**config.mk**
```make
export PLATFORM = ihp-sg13g2
export DESIGN_NAME = shift_sequencer_flat
export DESIGN_NICKNAME = d
export VERILOG_FILES = /design/src/rtl/shift_sequencer_if.sv /design/src/rtl/shift_sequencer.sv /design/src/flat_wrapper.sv
export SDC_FILE = /design/constraint.sdc
export NUM_CORES = 1
export LEC_CHECK = 0
export ABC_AREA = 1
export BUFFER_PORTS_ARGS = -buffer_cell sg13g2_buf_2
export CAP_MARGIN = 20
export CORE_UTILIZATION = 30
export DETAILED_ROUTE_END_ITERATION = 16
export PLACE_DENSITY_LB_ADDON = 0.12
export SLEW_MARGIN = 30
export SYNTH_ARGS = -nofsm -noshare
export SYNTH_HDL_FRONTEND = slang
export SYNTH_SLANG_ARGS = --single-unit
```
**constraint.sdc**
```tcl
create_clock -name clk -period 0.9 [get_ports clk]
set_input_delay 0.09 -clock clk [delete_from_list [all_inputs] [get_ports clk]]
set_output_delay 0.09 -clock clk [all_outputs]
set_load 0.05 [all_outputs]
```
**src/rtl/shift_sequencer_if.sv**
```systemverilog
// Bundle between the control unit, the shift sequencer and the combinational shifter.
// The slave modport is the sequencer's view. The master modport is the control unit's and shifter's view.
interface shift_sequencer_if #(
  parameter int n     = 8,
  parameter int AMT_W = 4
);
  logic             start;
  logic             dir;
  logic [AMT_W-1:0] amount;
  logic [n-1:0]     din;
  logic [n-1:0]     sh_data;
  logic [2:0]       sh_ctrl;
  logic [n-1:0]     sh_result;
  logic [n-1:0]     result;
  logic             busy;
  logic             done;

  modport master (
    output start, dir, amount, din, sh_result,
    input  sh_data, sh_ctrl, result, busy, done
  );

  modport slave (
    input  start, dir, amount, din, sh_result,
    output sh_data, sh_ctrl, result, busy, done
  );
endinterface

```
**src/rtl/shift_sequencer.sv**
```systemverilog
// Multi-cycle shift controller: steps an external n-bit shifter until the requested amount is consumed.
// Optional feature macro SHIFT_SEQ_QUAD_EN enables shift-by-2 steps while at least two positions remain.
module shift_sequencer #(
  parameter int n     = 8,
  parameter int AMT_W = 4
) (
  input logic              clk,
  input logic              reset,
  shift_sequencer_if.slave bus
);

  typedef enum logic [1:0] {IDLE, SHIFT, DONE} state_t;

  localparam logic [2:0] CTRL_SHL1 = 3'd0;
  localparam logic [2:0] CTRL_SHR1 = 3'd1;
  localparam logic [2:0] CTRL_PASS = 3'd2;
  localparam logic [2:0] CTRL_SHL2 = 3'd3;
  localparam logic [2:0] CTRL_SHR2 = 3'd4;

  state_t           state_reg;
  logic [n-1:0]     acc_reg;
  logic [AMT_W-1:0] rem_reg;
  logic             dir_reg;
  logic             busy_reg;
  logic             done_reg;

  logic             quad_ok;
  logic [AMT_W-1:0] rem_next;
  logic [2:0]       ctrl_next;

  // Step selection depends only on registers, so sh_ctrl never sees sh_result.
  always_comb begin
`ifdef SHIFT_SEQ_QUAD_EN
    quad_ok = (rem_reg >= AMT_W'(2));
`else
    quad_ok = 1'b0;
`endif
    rem_next  = quad_ok ? rem_reg - AMT_W'(2) : rem_reg - AMT_W'(1);
    ctrl_next = CTRL_PASS;
    if (state_reg == SHIFT) begin
      if (quad_ok)
        ctrl_next = dir_reg ? CTRL_SHR2 : CTRL_SHL2;
      else
        ctrl_next = dir_reg ? CTRL_SHR1 : CTRL_SHL1;
    end
  end

  always_ff @(posedge clk or posedge reset) begin
    if (reset) begin
      state_reg <= IDLE;
      acc_reg   <= '0;
      rem_reg   <= '0;
      dir_reg   <= 1'b0;
      busy_reg  <= 1'b0;
      done_reg  <= 1'b0;
    end else begin
      case (state_reg)
        IDLE: begin
          if (bus.start) begin
            acc_reg  <= bus.din;
            rem_reg  <= bus.amount;
            dir_reg  <= bus.dir;
            busy_reg <= 1'b1;
            if (bus.amount == '0) begin
              state_reg <= DONE;
              done_reg  <= 1'b1;
            end else begin
              state_reg <= SHIFT;
            end
          end
        end
        SHIFT: begin
          acc_reg <= bus.sh_result;
          rem_reg <= rem_next;
          if (rem_next == '0) begin
            state_reg <= DONE;
            done_reg  <= 1'b1;
          end
        end
        DONE: begin
          state_reg <= IDLE;
          busy_reg  <= 1'b0;
          done_reg  <= 1'b0;
        end
        default: begin
          state_reg <= IDLE;
          busy_reg  <= 1'b0;
          done_reg  <= 1'b0;
        end
      endcase
    end
  end

  assign bus.sh_data = acc_reg;
  assign bus.sh_ctrl = ctrl_next;
  assign bus.result  = acc_reg;
  assign bus.busy    = busy_reg;
  assign bus.done    = done_reg;

endmodule

```
**src/flat_wrapper.sv**
```systemverilog
// flat-port wrapper written by rule: the top's interface ports become plain ports
module shift_sequencer_flat 
#(
  parameter int n     = 8,
  parameter int AMT_W = 4
)
  (clk, reset, bus_start, bus_dir, bus_amount, bus_din, bus_sh_result, bus_sh_data, bus_sh_ctrl, bus_result, bus_busy, bus_done);
  shift_sequencer_if #(.n(n), .AMT_W(AMT_W)) bus_i ();
  input logic clk;
  input logic reset;
  input wire logic [$bits(bus_i.start)-1:0] bus_start;
  input wire logic [$bits(bus_i.dir)-1:0] bus_dir;
  input wire logic [$bits(bus_i.amount)-1:0] bus_amount;
  input wire logic [$bits(bus_i.din)-1:0] bus_din;
  input wire logic [$bits(bus_i.sh_result)-1:0] bus_sh_result;
  output wire logic [$bits(bus_i.sh_data)-1:0] bus_sh_data;
  output wire logic [$bits(bus_i.sh_ctrl)-1:0] bus_sh_ctrl;
  output wire logic [$bits(bus_i.result)-1:0] bus_result;
  output wire logic [$bits(bus_i.busy)-1:0] bus_busy;
  output wire logic [$bits(bus_i.done)-1:0] bus_done;
  assign bus_i.start = bus_start;
  assign bus_i.dir = bus_dir;
  assign bus_i.amount = bus_amount;
  assign bus_i.din = bus_din;
  assign bus_i.sh_result = bus_sh_result;
  assign bus_sh_data = bus_i.sh_data;
  assign bus_sh_ctrl = bus_i.sh_ctrl;
  assign bus_result = bus_i.result;
  assign bus_busy = bus_i.busy;
  assign bus_done = bus_i.done;
  shift_sequencer #(.n(n), .AMT_W(AMT_W)) u_core (.clk(clk), .reset(reset), .bus(bus_i));
endmodule
```
==> reports/metrics.cfg, run 1 <==
[synth]
synth_top_area_cell=dfrbpq_1
synth_area_leaders=dfrbpq_1 (47%), nand2_1 (14%), a21o_1 (6.5%)
yosysWarnings=1
ys_ff_latch=17
synth_cells=122
syn_avg_cell_area_um2=14.5
synth_top_area_share_pct=47.2
synth_seq_area_share_pct=47.2
synth_nets=146
syn_area_um2=1760
ys_types=20

[die]
die_area_um2=12500
die_x_um=112
row_count=19
die_h_um=112
taps=0
initial_utilization_pct=32.2
pin_count=45
core-area_um2=5480

[setup_path]
crit_required_ps=810
cp_cell_sequence=buf_2, nand2_2, buf_8, nor2b_2, buf_8
crit_top_cell=buf_8
crit_arrival_ps=780
startpoint=u_core.state_reg[0]
critPathLaunchType=flop
cp_max_fo=4
path_buf_inv=3
timing.rr.start=u_core.state_reg[0]
path_delay_family=buffers and inverters
crit_type=reg2out
worstSetupEndpointType=primary output
cpPeakStageDelay_ps=210
crit_path_top_delay_cell=dfrbpq_2

[sta]
rsz0062_at_grt=true
layout_min_cycle_time_ps=869
tightest_slew_ps=230
hold_viol=0
fin_ws_ps=31.4
slew_violations=0
clock_skew_ps=3.10
slew_headroom_pct=90.8
setup_violations=0
drv_fanout=0
setup_tns_ps=0
fmax_ghz=1.15
timing.final.crit_share_pct=96.5

[grt]
antenna_found_initial=0
grt_max_degree=9
grt_pass1_vias=1006
grt_usage_pct=4.71
grt_first_pass_wirelength_um=6210
grt.overflow.total=0

[route]
avgRoutedWirePerCell_um=21.9
first_pass_iters=6
routed_wl_um=3920
vias=893
via_per_inst=4.99
drt_iter0_markers=92
final_antenna_net_count=0
drc=0

[clock_network]
clock_sinks=17
clock_path_buffers=2
h-tree-depth=2
clkTransAtPathRegs_ps=40
clockRootBuffer=buf_4
cts_buffers=5
insertion_delay_ps=190
cts_tree=done

[final_layout]
n_antenna_cell=0
syn2layout_area_growth_pct=30.2
nets=202
drive_above_1_share_pct=36.3
largest_register_ffs=8
fillCellCount=365

[placement]
post-place-ws_ps=32.9
gp_congestion=0.538
portBuffers=43
post-dp-hpwl_um=3170

[run_status]
outcome=completed

[pwr]
ir_drop_uv=29300
p_per_area_nw_per_um2=1890
power.leakage_nw=209

[min_path]
hp-class=in2reg
hp-start=bus_dir

[run]
maxCapViolations=0

-- power breakdown --
part | total [mW] | switching (mW) | internal, mW
clock network | 0.404 | 0.190 | 0.214
registers | 1.73 | 0.182 | 1.55
logic | 2.21 | 1.37 | 0.837
-- repair_timing --
item,4_1_cts,5_1_grt
endpoints found under the setup margin,2,10
setup buffers,1,4
pin swaps,1,0
gates resized for setup,5,6
hold buffers,0,0
-- cells in the final DEF, fill, tap and decap left out --
cell type,instances
nor2_2,1
nand2b_1,1
mux2_1,1
a21o_1,9
buf_1,9
nand2_1,35
nor2_1,10
nand2_2,1
dfrbpq_2,2
dfrbpq_1,15
buf_4,5
nor2b_2,1
nand3_1,3
inv_2,2
buf_8,4
inv_1,11
nor3_1,2
buf_2,49
tielo,1
o21ai_1,5
a21oi_1,12
-- layer usage --
metal	wire length (um)	track usage [%]	vias to the layer above
Metal1	-	-	505
Metal2	2210	11.6	378
Metal3	1660	7.74	10
Metal4	52	0	0
Metal5	0	0	-
-- path summary, 6_finish.rpt --
path	end	slack (ps)	depth (start not counted)
min in group asynchronous	u_core.bus.busy	130	2
setup reg to reg	u_core.bus.result[7]	40	7
hold / removal	u_core.dir_reg	90	2
max in group asynchronous	u_core.bus.result[1]	470	3
setup / recovery	bus_sh_ctrl[0]	30	5
hold reg to reg	u_core.bus.done	290	2
-- logic make-up (layout without fill, tap and decap cells) --
logic type / count (synthesis) / count (layout) / synth area share [%]
AOI/OAI and AO/OA: 26 / 26 / 15.2
buffers and inverters: 23 / 80 / 12.8
DFF: 17 / 17 / 47.2
muxes: 1 / 1 / 1.03
other: 1 / 1 / 0.412
and+or+nand+nor: 54 / 54 / 23.4
-- synthesized netlist by cell type --
| cell | n |
|---|---|
| a21o_1 | 9 |
| nor3_1 | 2 |
| buf_1 | 9 |
| nor2b_1 | 1 |
| tielo | 1 |
| nand2_2 | 1 |
| inv_2 | 2 |
| nor2_2 | 1 |
| buf_2 | 1 |
| nor2_1 | 10 |
| dfrbpq_1 | 17 |
| nand2b_1 | 1 |
| a21oi_1 | 12 |
| mux2_1 | 1 |
| buf_8 | 2 |
| nand3_1 | 3 |
| o21ai_1 | 5 |
| nand2_1 | 35 |
| inv_1 | 8 |
| buf_16 | 1 |
-- worst register-to-register path: stages, from the launching register on --
cell	delay (ps)
dfrbpq_2	210
buf_2	90
nand2_2	60
buf_2	110
buf_8	90
nand2_1	30
a21oi_1	60
a21o_1	110
-- area by class of cell --
class                           count  area (um2)  area share [%]
Clock buffer                        5        72.6            3.16
Clock inverter                      3        16.3           0.711
Inverter                           10        58.1            2.53
Multi-Input combinational cell     81         702            30.6
Sequential cell                    17         836            36.4
Tie cell                            1        7.26           0.316
Timing Repair Buffer               62         604            26.3
-- per-stage QoR --
step	area [um2]	hold slack (ps)	instances	power [mW]	util, %
3_3_place_gp	2120	276	166	3.79	38.6
3_5_place_dp	2120	283	166	3.81	38.6
6_report	2300	88.4	179	4.35	41.9
2_1_floorplan	1770	219	122	3.33	-
4_1_cts	2240	84.7	175	4.30	40.9
5_1_grt	2300	73.0	179	4.64	41.9
Note: power is estimated with default switching activity, not from simulation.
==> run 2: changes to the inputs <==
--- a/config.mk
+++ b/config.mk
@@ -8,6 +8,7 @@
 export ABC_AREA = 1
 export BUFFER_PORTS_ARGS = -buffer_cell sg13g2_buf_2
 export CAP_MARGIN = 20
+export CORE_MARGIN = 20
 export CORE_UTILIZATION = 30
 export DETAILED_ROUTE_END_ITERATION = 16
 export PLACE_DENSITY_LB_ADDON = 0.12
==> constraint.sdc (replaced) <==
create_clock -name clk -period 0.96 [get_ports clk]
set_input_delay 0.096 -clock clk [delete_from_list [all_inputs] [get_ports clk]]
set_output_delay 0.096 -clock clk [all_outputs]
set_load 0.05 [all_outputs]
==> run 2 against run 1 <==
Compared with the run above: total power decreased by 11%; register-to-register slack gained 40 ps; critical path depth fell by 1; cell area fell by 4.6%; critical path type is now reg2reg; largest power group unchanged.
==> reports/metrics.cfg, run 2 (synthesis results as in run 1) <==
[grt]
grt_pass1_vias=910  ; -9.5%
antenna_found_initial=0  ; unchanged
grt_max_degree=9  ; unchanged
use_metal2_pct=11.7  ; +0.17 points
grt_use_metal3_pct=5.90  ; -1.8 points
metal4_usage_pct=0  ; unchanged
grt_usage_pct=4.21  ; -0.50 points
grt.overflow.total=0  ; unchanged
busiest_layer=Metal2
grt_first_pass_wirelength_um=6070  ; -2.2%

[die]
initial_utilization_pct=32.2  ; unchanged
core-area_um2=5480  ; unchanged
row_count=19  ; unchanged
die_area_um2=13600  ; +9.2%
die_h_um=117  ; +4.5%
pin_count=45  ; unchanged
die_x_um=117  ; +4.5%
taps=0  ; unchanged

[clock_network]
clock_sinks=17  ; unchanged
clock_path_buffers=2  ; unchanged
clockRootBuffer=buf_4
cts_tree=done
postCtsHoldBufs=0  ; unchanged
clkTransAtPathRegs_ps=40  ; about the same
insertion_delay_ps=190  ; about the same
h-tree-depth=2  ; unchanged
cts_buffers=5  ; unchanged

[sta]
timing.final.crit_share_pct=91.5
rsz0062_at_grt=false
slew_violations=0  ; unchanged
clock_skew_ps=2.80  ; -0.292 ps
slew_headroom_pct=88.2  ; -2.6 points
hold_viol=0  ; unchanged
tightest_slew_ps=296  ; +65.7 ps
fin_ws_ps=81.8  ; +50.4 ps
setup_tns_ps=0  ; unchanged
fmax_ghz=1.14
drv_fanout=0  ; unchanged
layout_min_cycle_time_ps=878
setup_violations=0  ; unchanged

[setup_path]
path_delay_family=compound AO/OA/AOI/OAI gates
worstSetupEndpointType=flop
crit_type=reg2reg
critPathLaunchType=flop
crit_required_ps=1030  ; +220 ps
path_buf_inv=2  ; -1
crit_path_top_delay_cell=dfrbpq_1
cp_cell_sequence=o21ai_1, buf_2, buf_1, a21o_1
cpPeakStageDelay_ps=220  ; about the same
cp_max_fo=8  ; +4
crit_arrival_ps=950  ; +170 ps

[route]
final_antenna_net_count=0  ; unchanged
routed_wl_um=4050  ; +3.2%
drc=0  ; unchanged
vias=906  ; +1.5%
via_per_inst=5.21  ; +4.4%
avgRoutedWirePerCell_um=23.2  ; +6.2%
drt_iter0_markers=54  ; -41%
first_pass_iters=4  ; -2

[placement]
portBuffers=43  ; unchanged
placedCellCount=163  ; -1.8%
post-place-ws_ps=64.3  ; +31.3 ps
post-dp-hpwl_um=3310  ; +4.5%
gp_congestion=0.546  ; +1.5%

[min_path]
hp-class=in2reg

[final_layout]
largest_register_ffs=8  ; unchanged
final_cell_mix=buf_2 (47), nand2_1 (35), dfrbpq_1 (17), a21oi_1 (12), inv_1 (11)
nets=197  ; -2.5%
syn2layout_area_growth_pct=24.3
final_cells=174  ; -2.8%
drive_above_1_share_pct=32.8  ; -3.6 points
mostFrequentLayoutCell=buf_2
n_antenna_cell=0  ; unchanged

[pwr]
ir_drop_uv=13000  ; -56%
p_per_area_nw_per_um2=1770  ; -6.3%
power.leakage_nw=213  ; +1.9%

[run]
maxCapViolations=0  ; unchanged

[run_status]
outcome=completed

[run 2: changes by cell type in the layout (fill, tap and decap cells not counted)]
cell | before | now
nor2b_2 | 1 | 0
nor2b_1 | 0 | 1
buf_4 | 5 | 6
dfrbpq_1 | 15 | 17
dfrbpq_2 | 2 | 0
buf_8 | 4 | 0
buf_2 | 49 | 47
[run 2: power breakdown]
part / switching, mW / internal [mW]
sequential: 0.182 / 1.45
combinational: 1.25 / 0.631
clock: 0.173 / 0.200
[run 2: metal layers]
metal   share of wire [%]  routed length, um
Metal5                  0                  0
Metal4               0.64                 26
Metal3                 39               1600
Metal2                 60               2420
[run 2: layout make-up]
class,instances,area (um2)
multi-input cells,81,699
tie cells,1,7.26
repair buffers,57,506
flip-flops and latches,17,833
fillers,373,3290
inverters,10,58.1
clock inverters,3,16.3
clock buffers,5,72.6
[run 2: timing repair]
item / in CTS / in global routing
hold endpoints to repair: 0 / 0
setup endpoints to repair: 1 / 7
pin swaps: 0 / 1
setup buffers: 0 / 4
gates resized for setup: 1 / 1
[run 2: path summary, 6_finish.rpt]
check,start,endpoint,slack (ps),cells after the start
worst max-delay path,u_core.state_reg[0],u_core.bus.result[2],80,4
worst min-delay path,bus_dir,u_core.dir_reg,100,2
worst max register to register,u_core.state_reg[0],u_core.bus.result[2],80,4
worst min register to register,u_core.bus.done,u_core.bus.done,290,2
max in group asynchronous,reset,u_core.bus.busy,530,3
min in group asynchronous,reset,u_core.state_reg[0],160,2
[run 2: metrics by stage]
| stage | cell area, um2 | hold WS [ps] | utilization [%] | power (mW) |
|---|---|---|---|---|
| 2_1_floorplan | 1760 | 225 | - | 3.11 |
| 3_5_place_dp | 2070 | 286 | 37.8 | 3.50 |
| 4_1_cts | 2160 | 97.2 | 39.4 | 3.89 |
| 3_3_place_gp | 2070 | 281 | 37.8 | 3.49 |
| 5_1_grt | 2190 | 99.3 | 40.0 | 4.14 |
| 6_report | 2190 | 100 | 40.0 | 3.89 |
